**config.mk**
```make
export PLATFORM = asap7
export DESIGN_NAME = pdm_panel_driver
export DESIGN_NICKNAME = d
export VERILOG_FILES = /design/src/rtl/pdm_pkg.sv /design/src/rtl/panel_shift_out.sv /design/src/rtl/pdm_panel_driver.sv
export SDC_FILE = /design/constraint.sdc
export NUM_CORES = 1
export LEC_CHECK = 0
export ABC_AREA = 1
export BUFFER_PORTS_ARGS = -buffer_cell BUFx2_ASAP7_75t_R
export CAP_MARGIN = 20
export CORE_MARGIN = 2
export CORE_UTILIZATION = 40
export CORNER = BC
export DETAILED_ROUTE_END_ITERATION = 12
export PLACE_DENSITY_LB_ADDON = 0.15
export SYNTH_ARGS = -nofsm -noshare
export SYNTH_HDL_FRONTEND = slang
export SYNTH_SLANG_ARGS = --single-unit
```
**constraint.sdc**
```tcl
# times in ps, capacitances in fF
create_clock -name fast_clk -period 450 [get_ports fast_clk]
set_input_delay 90 -clock fast_clk [delete_from_list [all_inputs] [get_ports fast_clk]]
set_output_delay 90 -clock fast_clk [all_outputs]
set_load 5 [all_outputs]
```
**src/rtl/pdm_pkg.sv**
```systemverilog
// Shared constants and state encoding for the PDM panel driver.
// Defaults size a 4x8 panel with 8-bit pixel intensity.
package pdm_pkg;

   localparam int DEF_ROWS = 4;
   localparam int DEF_COLS = 8;
   localparam int DEF_DW   = 8;
   localparam int NPIX     = DEF_ROWS * DEF_COLS;

   typedef enum logic [1:0] {
      IDLE,
      SHIFT,
      LATCH
   } pdm_state_t;

endpackage

```
**src/rtl/panel_shift_out.sv**
```systemverilog
// Serialises one row of PDM bits into the panel column shift register,
// then latches it and selects the row. Requests one bit per column.
module panel_shift_out
   import pdm_pkg::*;
#(
   parameter int ROWS = DEF_ROWS,
   parameter int COLS = DEF_COLS
) (
   input  logic                    fast_clk,
   input  logic                    reset,
   input  logic                    start,
   input  logic [$clog2(ROWS)-1:0] row,
   output logic                    accept,
   output logic                    bit_req,
   output logic [$clog2(COLS)-1:0] bit_col,
   input  logic                    bit_val,
   output logic                    panel_data,
   output logic                    panel_clk,
   output logic                    panel_latch,
   output logic                    panel_oe,
   output logic [$clog2(ROWS)-1:0] panel_row,
   output logic                    busy
);

   localparam int CB = $clog2(COLS);

   pdm_state_t    state;
   logic [CB-1:0] col;
   logic          phase;

   assign accept = (state != SHIFT);

   // Bit for the column about to enter phase 0 is fetched one edge early.
   always_comb begin
      bit_req = 1'b0;
      bit_col = col;
      unique case (state)
         IDLE: begin
            if (start) begin
               bit_req = 1'b1;
               bit_col = CB'(COLS - 1);
            end
         end
         SHIFT: begin
            if (phase && col != '0) begin
               bit_req = 1'b1;
               bit_col = col - 1'b1;
            end
         end
         default: ;
      endcase
   end

   always_ff @(posedge fast_clk) begin
      if (reset) begin
         state       <= IDLE;
         col         <= '0;
         phase       <= 1'b0;
         panel_data  <= 1'b0;
         panel_clk   <= 1'b0;
         panel_latch <= 1'b0;
         panel_oe    <= 1'b0;
         panel_row   <= '0;
         busy        <= 1'b0;
      end else begin
         unique case (state)
            IDLE: begin
               if (start) begin
                  state      <= SHIFT;
                  col        <= CB'(COLS - 1);
                  phase      <= 1'b0;
                  panel_data <= bit_val;
                  panel_clk  <= 1'b0;
                  busy       <= 1'b1;
               end
            end
            SHIFT: begin
               if (!phase) begin
                  phase     <= 1'b1;
                  panel_clk <= 1'b1;
               end else if (col != '0) begin
                  col        <= col - 1'b1;
                  phase      <= 1'b0;
                  panel_clk  <= 1'b0;
                  panel_data <= bit_val;
               end else begin
                  state       <= LATCH;
                  panel_clk   <= 1'b0;
                  panel_latch <= 1'b1;
                  panel_oe    <= 1'b0;
                  panel_row   <= row;
               end
            end
            LATCH: begin
               state       <= IDLE;
               panel_latch <= 1'b0;
               panel_oe    <= 1'b1;
               busy        <= 1'b0;
            end
            default: state <= IDLE;
         endcase
      end
   end

endmodule

```
**src/rtl/pdm_panel_driver.sv**
```systemverilog
// Row capture, double buffering and per-pixel sigma-delta accumulators
// feeding the serial panel shifter.
module pdm_panel_driver
   import pdm_pkg::*;
#(
   parameter int ROWS = DEF_ROWS,
   parameter int COLS = DEF_COLS,
   parameter int DW   = DEF_DW
) (
   input  logic                    fast_clk,
   input  logic                    reset,
   input  logic                    pix_valid,
   input  logic [$clog2(COLS)-1:0] pix_col,
   input  logic [$clog2(ROWS)-1:0] pix_row,
   input  logic [DW-1:0]           pix_data,
   input  logic                    row_done,
   output logic                    panel_data,
   output logic                    panel_clk,
   output logic                    panel_latch,
   output logic                    panel_oe,
   output logic [$clog2(ROWS)-1:0] panel_row,
   output logic                    busy,
   output logic                    overrun
);

   localparam int RB = $clog2(ROWS);
   localparam int CB = $clog2(COLS);
   localparam int NP = ROWS * COLS;

   logic [DW-1:0]    back    [COLS];
   logic [DW-1:0]    back_nx [COLS];
   logic [DW-1:0]    front   [COLS];
   logic [DW-1:0]    snap    [COLS];
   logic [DW-1:0]    acc     [NP];
   logic [RB-1:0]    cur_row;
   logic [RB-1:0]    pend_row;
   logic             pending;
   logic             go;
   logic             accept;
   logic             launch;
   logic             bit_req;
   logic [CB-1:0]    bit_col;
   logic             bit_val;
   logic [RB+CB-1:0] acc_idx;
   logic [DW:0]      sum;

   // A write in the row_done cycle must be part of the copied row.
   always_comb begin
      for (int i = 0; i < COLS; i++) back_nx[i] = back[i];
      if (pix_valid) back_nx[pix_col] = pix_data;
   end

   assign acc_idx = {cur_row, bit_col};
   assign sum     = {1'b0, acc[acc_idx]} + {1'b0, front[bit_col]};
   assign bit_val = sum[DW];

   // Launching while the shifter latches leaves exactly one idle cycle.
   assign launch = accept & ~go;

   always_ff @(posedge fast_clk) begin
      if (reset) begin
         for (int i = 0; i < COLS; i++) begin
            back[i]  <= '0;
            front[i] <= '0;
            snap[i]  <= '0;
         end
         cur_row  <= '0;
         pend_row <= '0;
         pending  <= 1'b0;
         go       <= 1'b0;
         overrun  <= 1'b0;
      end else begin
         for (int i = 0; i < COLS; i++) back[i] <= back_nx[i];
         go      <= 1'b0;
         overrun <= 1'b0;
         if (launch && pending) begin
            front   <= snap;
            cur_row <= pend_row;
            go      <= 1'b1;
            pending <= row_done;
            if (row_done) begin
               snap     <= back_nx;
               pend_row <= pix_row;
            end
         end else if (launch && row_done) begin
            front   <= back_nx;
            cur_row <= pix_row;
            go      <= 1'b1;
         end else if (row_done) begin
            overrun  <= pending;
            pending  <= 1'b1;
            snap     <= back_nx;
            pend_row <= pix_row;
         end
      end
   end

   always_ff @(posedge fast_clk) begin
      if (reset) begin
         for (int i = 0; i < NP; i++) acc[i] <= '0;
      end else if (bit_req) begin
         acc[acc_idx] <= sum[DW-1:0];
      end
   end

   panel_shift_out #(
      .ROWS (ROWS),
      .COLS (COLS)
   ) u_shift (
      .fast_clk    (fast_clk),
      .reset       (reset),
      .start       (go),
      .row         (cur_row),
      .accept      (accept),
      .bit_req     (bit_req),
      .bit_col     (bit_col),
      .bit_val     (bit_val),
      .panel_data  (panel_data),
      .panel_clk   (panel_clk),
      .panel_latch (panel_latch),
      .panel_oe    (panel_oe),
      .panel_row   (panel_row),
      .busy        (busy)
   );

endmodule

```
==> out/qor.txt, run 1 <==
syn nets: 2831
Final HPWL DP: 5.75 mm
Antenna Cells: 0
Mean Syn Cell Area: 0.128 um^2
max-slew violations: 0
post-synth cell types: 32
Initial Util: 0.405
share of cells above drive strength 1: 0.114
GRT Overall Usage: 0.0868
CTS tree: built
Clock Latency Late Sink: 77 ps
Die X: 34.0 um
Yosys reg bits: 468
Layout area overhead: 4.43%
fin crit share: 0.997
CTS sink count: 468
RSZ-0062 raised after global routing: true
crit path max fanout: 37
vias: 24000
worst setup path class: reg -> reg
WHS: 24.1 ps
Cell Pwr Density: 10800 nW/um^2
crit path launch: u_shift.col[0]
FMAX: 2.23 GHz
vias in the first global route: 21500
cts bufs inserted: 26
final hold vios: 0
site row count: 110
# fillers: 4330
First-pass DRT Iterations: 4
crit path time final: 449 ps
Pwr Total: 4.06 mW
peak supply drop: 4110 uV
Critical Path RT: 509 ps
CP endpoint kind: register
Net count, final: 2789
CTS Buffer Depth: 3
Lkg Pwr: 223 nW
# setup viols final: 0
Arr. time, crit path: 508 ps
Synth Cell Area: 360 um^2
Reg2Reg Launch Point: u_shift.col[0]
H-tree depth: 1
Remaining Overflow, GRT: 0
Slew @ Worst Pin: 247 ps
Via density: 7.82
Iter 0 DRT Violations: 395
I/O Buffers: 24
core area: 889 um^2
run status: finished clean
first-pass GRT wire length: 12.8 mm
max cap viols: 0
pin count of the biggest net entering global routing: 111
slew margin rel.: 0.228
Layout Skew: 9.66 ps
share of the yosys chip area belonging to registers: 0.380
Yosys warnings: 1
Die H: 34.0 um
Mapped Cells: 2814
HP Class: in -> reg
Final Non-Filler Cells: 3067
Inst Count DP: 3004
Root Driver: BUFx8
DR WL/cell: 2.78 um
WL final: 8.53 mm
GP Congestion: 0.559
# DRC: 0
# hold bufs at CTS: 0
CTS clk-pin slew, worst paths: 15 ps
Die Footprint: 1150 um^2
I/O pins: 25
hold path start: row_done
ANT nets after route: 0
CP startpoint kind: register
[worst max-delay path, stage by stage (launching register included)]
cell and delay [ps]:
DFFHQNx2 53, NAND2x1 10, OAI21x1 14, AOI21x1 18
INVx1 12, AOI21x1 9, BUFx6f 19, BUFx24 24
AOI21x1 32, INVx1 11, AOI21x1 11, NOR2x1 13
NAND2x1 17, OAI21x1 17, NAND2x2 18, NOR2x2 13
NAND2x1 13, NOR2x1 12, OAI21x1 14, NAND2x2 9
BUFx6f 18, OAI21x1 14
[where the power goes]
group | switching, mW | leakage, nW | internal, mW
Clock | 0.577 | 10.7 | 0.668
Sequential | 0.0475 | 76.9 | 1.69
Combinational | 0.762 | 136 | 0.320
Total | 1.39 | 223 | 2.67
[flip-flops by register name (all words and copies together) (netlist names), 2 cells and up]
| register | flops |
|---|---|
| back | 64 |
| acc | 256 |
| u_shift.state | 2 |
| pend_row | 2 |
| u_shift.col | 3 |
| cur_row | 2 |
| front | 64 |
| u_shift.panel_row | 2 |
| snap | 64 |
[stage by stage]
step	instance area, um^2	worst slack [ps]	setup TNS [ps]	utilization
finish	375	1.14	0	0.423
global route	375	-3.49	-40.1	0.423
CTS	373	0.642	0	0.420
detailed placement	362	3.72	0	0.408
global placement	362	8.44	0	0.408
floorplan	360	68.8	0	-
[per-layer routing]
metal | GRT usage | routed length (um) | vias to the layer above
M5 | 0.00768 | 101 | 0
M7 | 0 | 0 | -
M3 | 0.188 | 4430 | 993
M2 | 0.208 | 3490 | 13700
M4 | 0.0126 | 515 | 70
M6 | 0 | 0 | 0
M1 | - | - | 9260
[timing repair]
| item | CTS | global route |
|---|---|---|
| gates resized for setup | 0 | 16 |
| setup buffers | 0 | 16 |
| endpoints found under the setup margin | 0 | 174 |
[cell usage after synthesis]
cell type  number  share of area
AO22x1         80          0.029
INVx1         397          0.048
AND2x2         49          0.012
AND3x1          9         0.0022
OA21x2         12         0.0034
BUFx3          29         0.0071
DFFHQNx1      468           0.38
OA22x2          2        0.00081
AO32x1         97          0.031
XOR2x2          6         0.0027
INVx5           1        0.00028
NAND2x2         7         0.0028
OR2x2          14         0.0034
AND2x4          1        0.00041
NAND2x1       212          0.052
OA211x2         9         0.0029
INVx2           6        0.00097
NAND3x1        92          0.041
INVx4           1        0.00024
OAI21x1       231          0.075
BUFx12f         6         0.0044
BUFx2         145          0.029
NOR2x1        307          0.075
AOI22x1         6         0.0024
AO21x1        222          0.054
AOI21x1       287          0.093
NOR2x2          7         0.0028
XNOR2x2         3         0.0013
BUFx6f         19         0.0077
BUFx4f          9         0.0029
OAI22x1        76          0.031
AND4x1          4         0.0011
[layout make-up]
class / count / area [um^2] / share of cell area
Inverter: 405 / 18.0 / 0.0478
Timing Repair Buffer: 138 / 14.7 / 0.0393
Tap cell: 276 / 8.05 / 0.0214
Sequential cell: 468 / 137 / 0.364
Multi-Input combinational cell: 1733 / 187 / 0.498
Clock inverter: 2 / 0.219 / 0.000582
Clock buffer: 45 / 10.8 / 0.0289
[logic make-up after synthesis]
family,synth area share
AO/OA/AOI/OAI,0.323
AND/OR/NAND/NOR,0.192
XOR/XNOR,0.00401
buffers and inverters,0.101
flip-flops,0.380
[path summary, 6_finish.rpt]
check / to / slack [ps] / cells past startpoint
min reg2reg: snap[35] / 35 / 1
max: acc[2][6] / 1 / 21
min: overrun / 24 / 2
max reg2reg: acc[2][6] / 1 / 21
[placed cells by master, fill, tap and decap left out, drive strengths merged, types with 12 or more instances in the layout]
cell type,Yosys,routed
DFFHQN,468,468
INV,405,407
NOR2,314,314
AOI21,287,287
OAI21,231,231
AO21,222,222
NAND2,219,219
BUF,208,183
AO32,97,97
NAND3,92,92
AO22,80,80
OAI22,76,76
AND2,50,50
OR2,14,14
OA21,12,12
(Power assumes the default switching activity.)
==> run 2, diff against run 1 <==
SYNTH_HIERARCHICAL = 1   (was default)
SYNTH_MINIMUM_KEEP_SIZE = 0   (was default)
==> out/qor.txt, run 2 <==
pin count of the biggest net entering global routing: 97
GP Congestion: 0.563
cell taking the most area after synthesis: DFFHQNx1
# hold bufs at CTS: 0
peak supply drop: 7690 uV
Top Usage Layer GRT: M2
failing checks: negative setup slack
DR WL/cell: 2.62 um
Antenna Cells: 0
fin crit share: 1.07
Layout area overhead: 5.41%
Top Family by Delay on Critical Path: simple AND/OR/NAND/NOR gates
max reg flops: 256
Sum Neg Setup Slack: -4286 ps
GRT Overall Usage: 0.0805
Post-Layout Inst Area: 367 um^2
HP Class: in -> reg
commonest cells in the netlist: DFFHQNx1 (468), NOR2x1 (353), INVx1 (293)
I/O Buffers: 24
# setup viols final: 202
CTS clk-pin slew, worst paths: 15 ps
vias: 22900
CP startpoint kind: register
First-pass DRT Iterations: 4
Lkg Pwr: 218 nW
Buf/Inv on CP: 5
# fillers: 4132
Psw: 1.39 mW
share of the yosys chip area belonging to registers: 0.392
WHS Path Cells: 3
Synth Cell Area: 348 um^2
Root Driver: BUFx8
first-pass GRT wire length: 11.6 mm
Mapped Cells: 2668
final core utilization: 0.427
I/O pins: 25
# DRC: 0
M3 capacity usage during global routing: 0.169
hold endpoint: pend_row[1]
slew margin rel.: 0.0657
H-tree depth: 1
Mean Syn Cell Area: 0.130 um^2
worst setup path class: reg -> reg
M4 Usage GRT: 0.00975
Die Footprint: 1120 um^2
Arr. time, crit path: 541 ps
ANT nets after route: 0
share of cells above drive strength 1: 0.148
most common cell after layout, fill and taps aside: DFFHQNx1
asr flop ratio synth: 0
Die X: 33.5 um
area of the multi-input gates: 179 um^2
top cells by area, synth: DFFHQNx1 (39%), NOR2x1 (8.9%), AOI21x1 (8.1%)
Critical Path RT: 508 ps
cts bufs inserted: 27
max cap viols: 0
dominant synthesized flop cell: DFFHQNx1
Slew @ Worst Pin: 299 ps
flop-to-flop setup slack: -33 ps
CTS sink count: 468
max-slew violations: 0
WL final: 7.73 mm
FMAX: 2.07 GHz
CTS Buffer Depth: 3
Reg with most FFs: acc
Initial Util: 0.405
vias in the first global route: 20500
path depth of the worst reg2reg path: 19
Sw Ratio: 0.334
Reg2Reg Launch Point: u_shift/state[1]
crit-path cells: INVx3 > BUFx6f > NOR2x2 > AND2x2 > AOI21x1 > NAND2x2 > BUFx24 > NAND2x1 > AOI21x1 > OAI21x1 > NAND2x1 > NOR2x1 > NAND3x1 > AOI21x1 > INVx1 > AOI21x1 > XOR2x2 > BUFx6f > OAI22x1
core area: 858 um^2
Yosys warnings: 33
crit path time final: 483 ps
FF/Latch Area: 136 um^2
syn nets: 2685
CP dominant cell by count: AOI21x1
Clock Latency Late Sink: 80 ps
Via density: 7.76
Yosys reg bits: 468
run status: finished, violations left
slowest cell delay on critical path: 51 ps
final hold vios: 0
crit path max fanout: 57
WHS: 28.1 ps
Cell Pwr Density: 11300 nW/um^2
M2 Use GR: 0.200
Iter 0 DRT Violations: 380
site row count: 108
Layout Skew: 12.4 ps
CTS tree: built
RR Endpoint: acc[3][4]
Flop pwr share: 0.418
CP endpoint kind: register
hold path start: pix_row[1]
final setup margin: -33.3 ps
post-synth cell types: 42
most frequent cells in the layout: DFFHQNx1 (467), NOR2x1 (336), INVx1 (289)
Die H: 33.5 um
Final HPWL DP: 5.30 mm
placed cell area: 348 um^2
Remaining Overflow, GRT: 0
critical path's slowest cell: DFFHQNx2
share of the synthesized area in the top cell type: 0.392
Net count, final: 2672
Pint: 2.77 mW
combinational share of power: 0.261
top-count cell post-synth: DFFHQNx1
clock power share: 0.322
run 2: changes by cell type after synthesis, moves of 21 or more:
cell	delta
NOR2x1	+46
NAND3x1	-85
OR2x2	+38
BUFx2	-24
AOI21x1	-45
INVx1	-104
AO21x1	-21
run 2: power by group through the flow:
stage               sequential [mW]  clock (mW)  combinational [mW]
global route                   1.74        1.40                1.13
CTS                            1.74        1.35                1.02
floorplan                      1.78           0               0.927
finish                         1.73        1.34                1.08
detailed placement             1.79           0                1.02
global placement               1.79           0                1.02
run 2: kinds of logic after synthesis:
family | count (synthesis) | share of synthesized area
AOI/OAI and AO/OA | 968 | 0.320
xor gates and xnor gates | 7 | 0.00323
buffers and inverters | 505 | 0.0970
DFF | 468 | 0.392
and+or+nand+nor | 720 | 0.188
run 2: what timing repair did:
| item | in CTS | in global routing |
|---|---|---|
| pin swaps | 1 | 35 |
| gates cloned | 1 | 2 |
| endpoints found under the setup margin | 19 | 148 |
| hold endpoints to repair | 0 | 0 |
| gates resized for setup | 2 | 42 |
| setup buffers | 1 | 40 |
run 2: stage by stage:
stage | power [mW] | setup WS [ps] | instances
after global placement | 2.80 | 2.93 | 2854
after global routing | 4.26 | -39.0 | 2947
after detailed placement | 2.81 | -1.77 | 2854
after floorplan | 2.71 | 43.6 | 2668
final | 4.15 | -33.3 | 2947
after CTS | 4.11 | 0.368 | 2906
run 2: worst register-to-register path, delay by kind of cell, from the launching register on:
kind	cells	stage delay, ps
simple gates	7	195
compound gates	6	101
buf+inv	5	92
flops	1	51
xor+xnor	1	27
run 2: how the worst max path moves through the flow:
stage / from / to / slack, ps / cells past startpoint
6_report: u_shift/state[1] / acc[3][4] / -33 / 19
3_3_place_gp: u_shift/state[1] / acc[29][6] / 3 / 21
2_1_floorplan: u_shift/state[0] / acc[4][7] / 44 / 23
4_1_cts: u_shift/col[0] / acc[14][6] / 0.4 / 20
5_1_grt: u_shift/state[1] / acc[3][4] / -39 / 19
3_5_place_dp: u_shift/state[1] / acc[29][6] / -2 / 21
run 2: area by class of cell:
class | instances | share of cell area
multi-input cells | 1696 | 0.489
flip-flops and latches | 468 | 0.372
clock inverters | 9 | 0.00350
repair buffers | 154 | 0.0437
clock buffers | 41 | 0.0313
repair inverters | 1 | 0.000239
well taps | 271 | 0.0216
inverters | 307 | 0.0383
run 2: per-layer routing:
metal  part of all wire  wire (um)
M4                0.059        459
M3                 0.50       3880
M2                 0.43       3300
M7                    0          0
M5                0.012         93
M6                    0          0
==> run 3, diff against run 2 <==
ABC_AREA = 0   (was 1)
BUFFER_PORTS_ARGS = default   (was -buffer_cell BUFx2_ASAP7_75t_R)
DONT_BUFFER_PORTS = 1   (was default)
==> out/qor.txt, run 3 <==
share of the synthesized area in the top cell type: 0.405
Remaining Overflow, GRT: 0
pin count of the biggest net entering global routing: 137
Layout area overhead: 4.84%
slew margin rel.: 0.305
WL final: 8.05 mm
Via density: 8.21
Lkg Pwr: 240 nW
share of the yosys chip area belonging to registers: 0.405
Clock Latency Late Sink: 80 ps
fin crit share: 0.985
Arr. time, crit path: 512 ps
Antenna Cells: 0
commonest cells in the netlist: DFFHQNx1 (468), OA21x2 (323), NAND2x1 (261)
most common cell after layout, fill and taps aside: DFFHQNx1
top cells by area, synth: DFFHQNx1 (41%), OA21x2 (9.8%), NAND2x1 (6.8%)
FMAX: 2.26 GHz
Mean Syn Cell Area: 0.131 um^2
First-pass DRT Iterations: 4
CTS sink count: 468
Slew @ Worst Pin: 222 ps
DR WL/cell: 2.90 um
Cell Pwr Density: 11700 nW/um^2
hold path start: row_done
share of cells above drive strength 1: 0.314
I/O pins: 25
dominant synthesized flop cell: DFFHQNx1
worst setup path class: reg -> reg
WHS: 10.2 ps
final hold vios: 0
Layout Skew: 12.2 ps
peak supply drop: 6010 uV
crit-path cells: BUFx3 > NAND3x1 > AO32x1 > OAI21x1 > BUFx6f > BUFx12f > NAND2x1 > OA211x2 > OA21x2 > OR4x1 > OA21x2 > OR5x1 > AO221x1 > AO21x2 > BUFx3 > AO21x1 > BUFx6f > AO31x2
max-slew violations: 0
GRT Overall Usage: 0.0858
RSZ-0062 raised after global routing: true
Final HPWL DP: 5.23 mm
run status: finished clean
vias in the first global route: 20100
top-count cell post-synth: DFFHQNx1
Initial Util: 0.407
Die X: 33.0 um
ANT nets after route: 0
H-tree depth: 1
max cap viols: 0
asr flop ratio synth: 0
# setup viols final: 0
Critical Path RT: 518 ps
crit path time final: 443 ps
max reg flops: 256
site row count: 106
cts bufs inserted: 26
cell taking the most area after synthesis: DFFHQNx1
crit path launch: u_shift/col[0]
Die Footprint: 1090 um^2
Iter 0 DRT Violations: 558
I/O Buffers: 0
CTS Buffer Depth: 3
Net count, final: 2506
Synth Cell Area: 337 um^2
vias: 22800
core area: 828 um^2
post-synth cell types: 45
Reg2Reg Launch Point: u_shift/col[0]
critical path's slowest cell: DFFHQNx1
CTS clk-pin slew, worst paths: 14 ps
path depth of the worst reg2reg path: 18
HP Class: in -> reg
WHS Path Cells: 1
Yosys reg bits: 468
syn nets: 2583
CTS tree: built
CP endpoint kind: register
Mapped Cells: 2566
GP Congestion: 0.549
Sum Neg Setup Slack: 0 ps
Root Driver: BUFx8
most frequent cells in the layout: DFFHQNx1 (468), OA21x2 (323), NAND2x1 (261)
slowest cell delay on critical path: 40 ps
CP startpoint kind: register
Yosys warnings: 33
Die H: 33.0 um
placed cell area: 339 um^2
crit path max fanout: 15
first-pass GRT wire length: 11.9 mm
# DRC: 0
Post-Layout Inst Area: 353 um^2
Reg with most FFs: acc
run 3: cell count changes after synthesis, moves of 57 or more:
cell     change
OA21x2     +310
AOI21x1    -234
OA211x2    +166
NOR2x1     -143
BUFx2       +81
AO22x1      -80
OAI22x1     -78
INVx1       -71
AO221x1     +65
AO21x1      -63
AO32x1      -57
run 3: path summary, 6_finish.rpt:
| path | endpoint | slack, ps |
|---|---|---|
| setup / recovery | acc[1][7] | 7 |
| hold / removal | overrun | 10 |
| setup reg to reg | acc[1][7] | 7 |
| hold reg to reg | acc[9][1] | 46 |
run 3: layout make-up:
type                       count  area (um^2)
fill                        3961          475
multi-input combinational   1633          172
sequential                   468          136
timing repair buffer         135         15.8
clock buffer                  41         10.5
inverter                     225         9.90
tap                          266         7.76
clock inverter                 6         1.08
run 3: what timing repair did:
action | CTS | global route
setup buffers | 0 | 9
hold buffers | 0 | 0
gates resized for setup | 0 | 7
setup endpoints to repair | 0 | 61
run 3: stage by stage:
stage                     cells  setup slack [ps]  power (mW)  utilization
after floorplan            2566              34.4        2.65            -
after global placement     2715              14.2        2.90        0.410
final                      2774              6.63        4.13        0.426
after detailed placement   2715              13.1        2.91        0.410
after global routing       2774             -2.66        4.23        0.426
after CTS                  2762              5.57        4.12        0.424
run 3: where the power goes:
group          internal, mW  switching (mW)
clock network         0.666           0.585
registers              1.66          0.0335
logic                 0.477           0.702
run 3: cells by family (layout without fill, tap and decap cells):
family,Yosys count,after routing,share of synthesized area
compound gates,989,989,0.335
simple gates,629,630,0.167
flops,468,468,0.405
buf+inv,466,407,0.0864
xor+xnor,9,9,0.00429
fa+ha+maj,5,5,0.00195
run 3: layer usage:
layer  GRT usage  up-vias  wire length [um]
M4        0.0131       70               484
M6             0        0                 0
M1             -     8687                 -
M3         0.185      892              4100
M7             0        -                 0
M2         0.205    13100              3360
M5       0.00881        0               104
run 3: critical path: cells and delay by family, from the launching register on:
| kind | cells | cell delay (ps) |
|---|---|---|
| DFF | 1 | 40 |
| buffers and inverters | 5 | 101 |
| AOI/OAI and AO/OA | 9 | 188 |
| and+or+nand+nor | 4 | 85 |
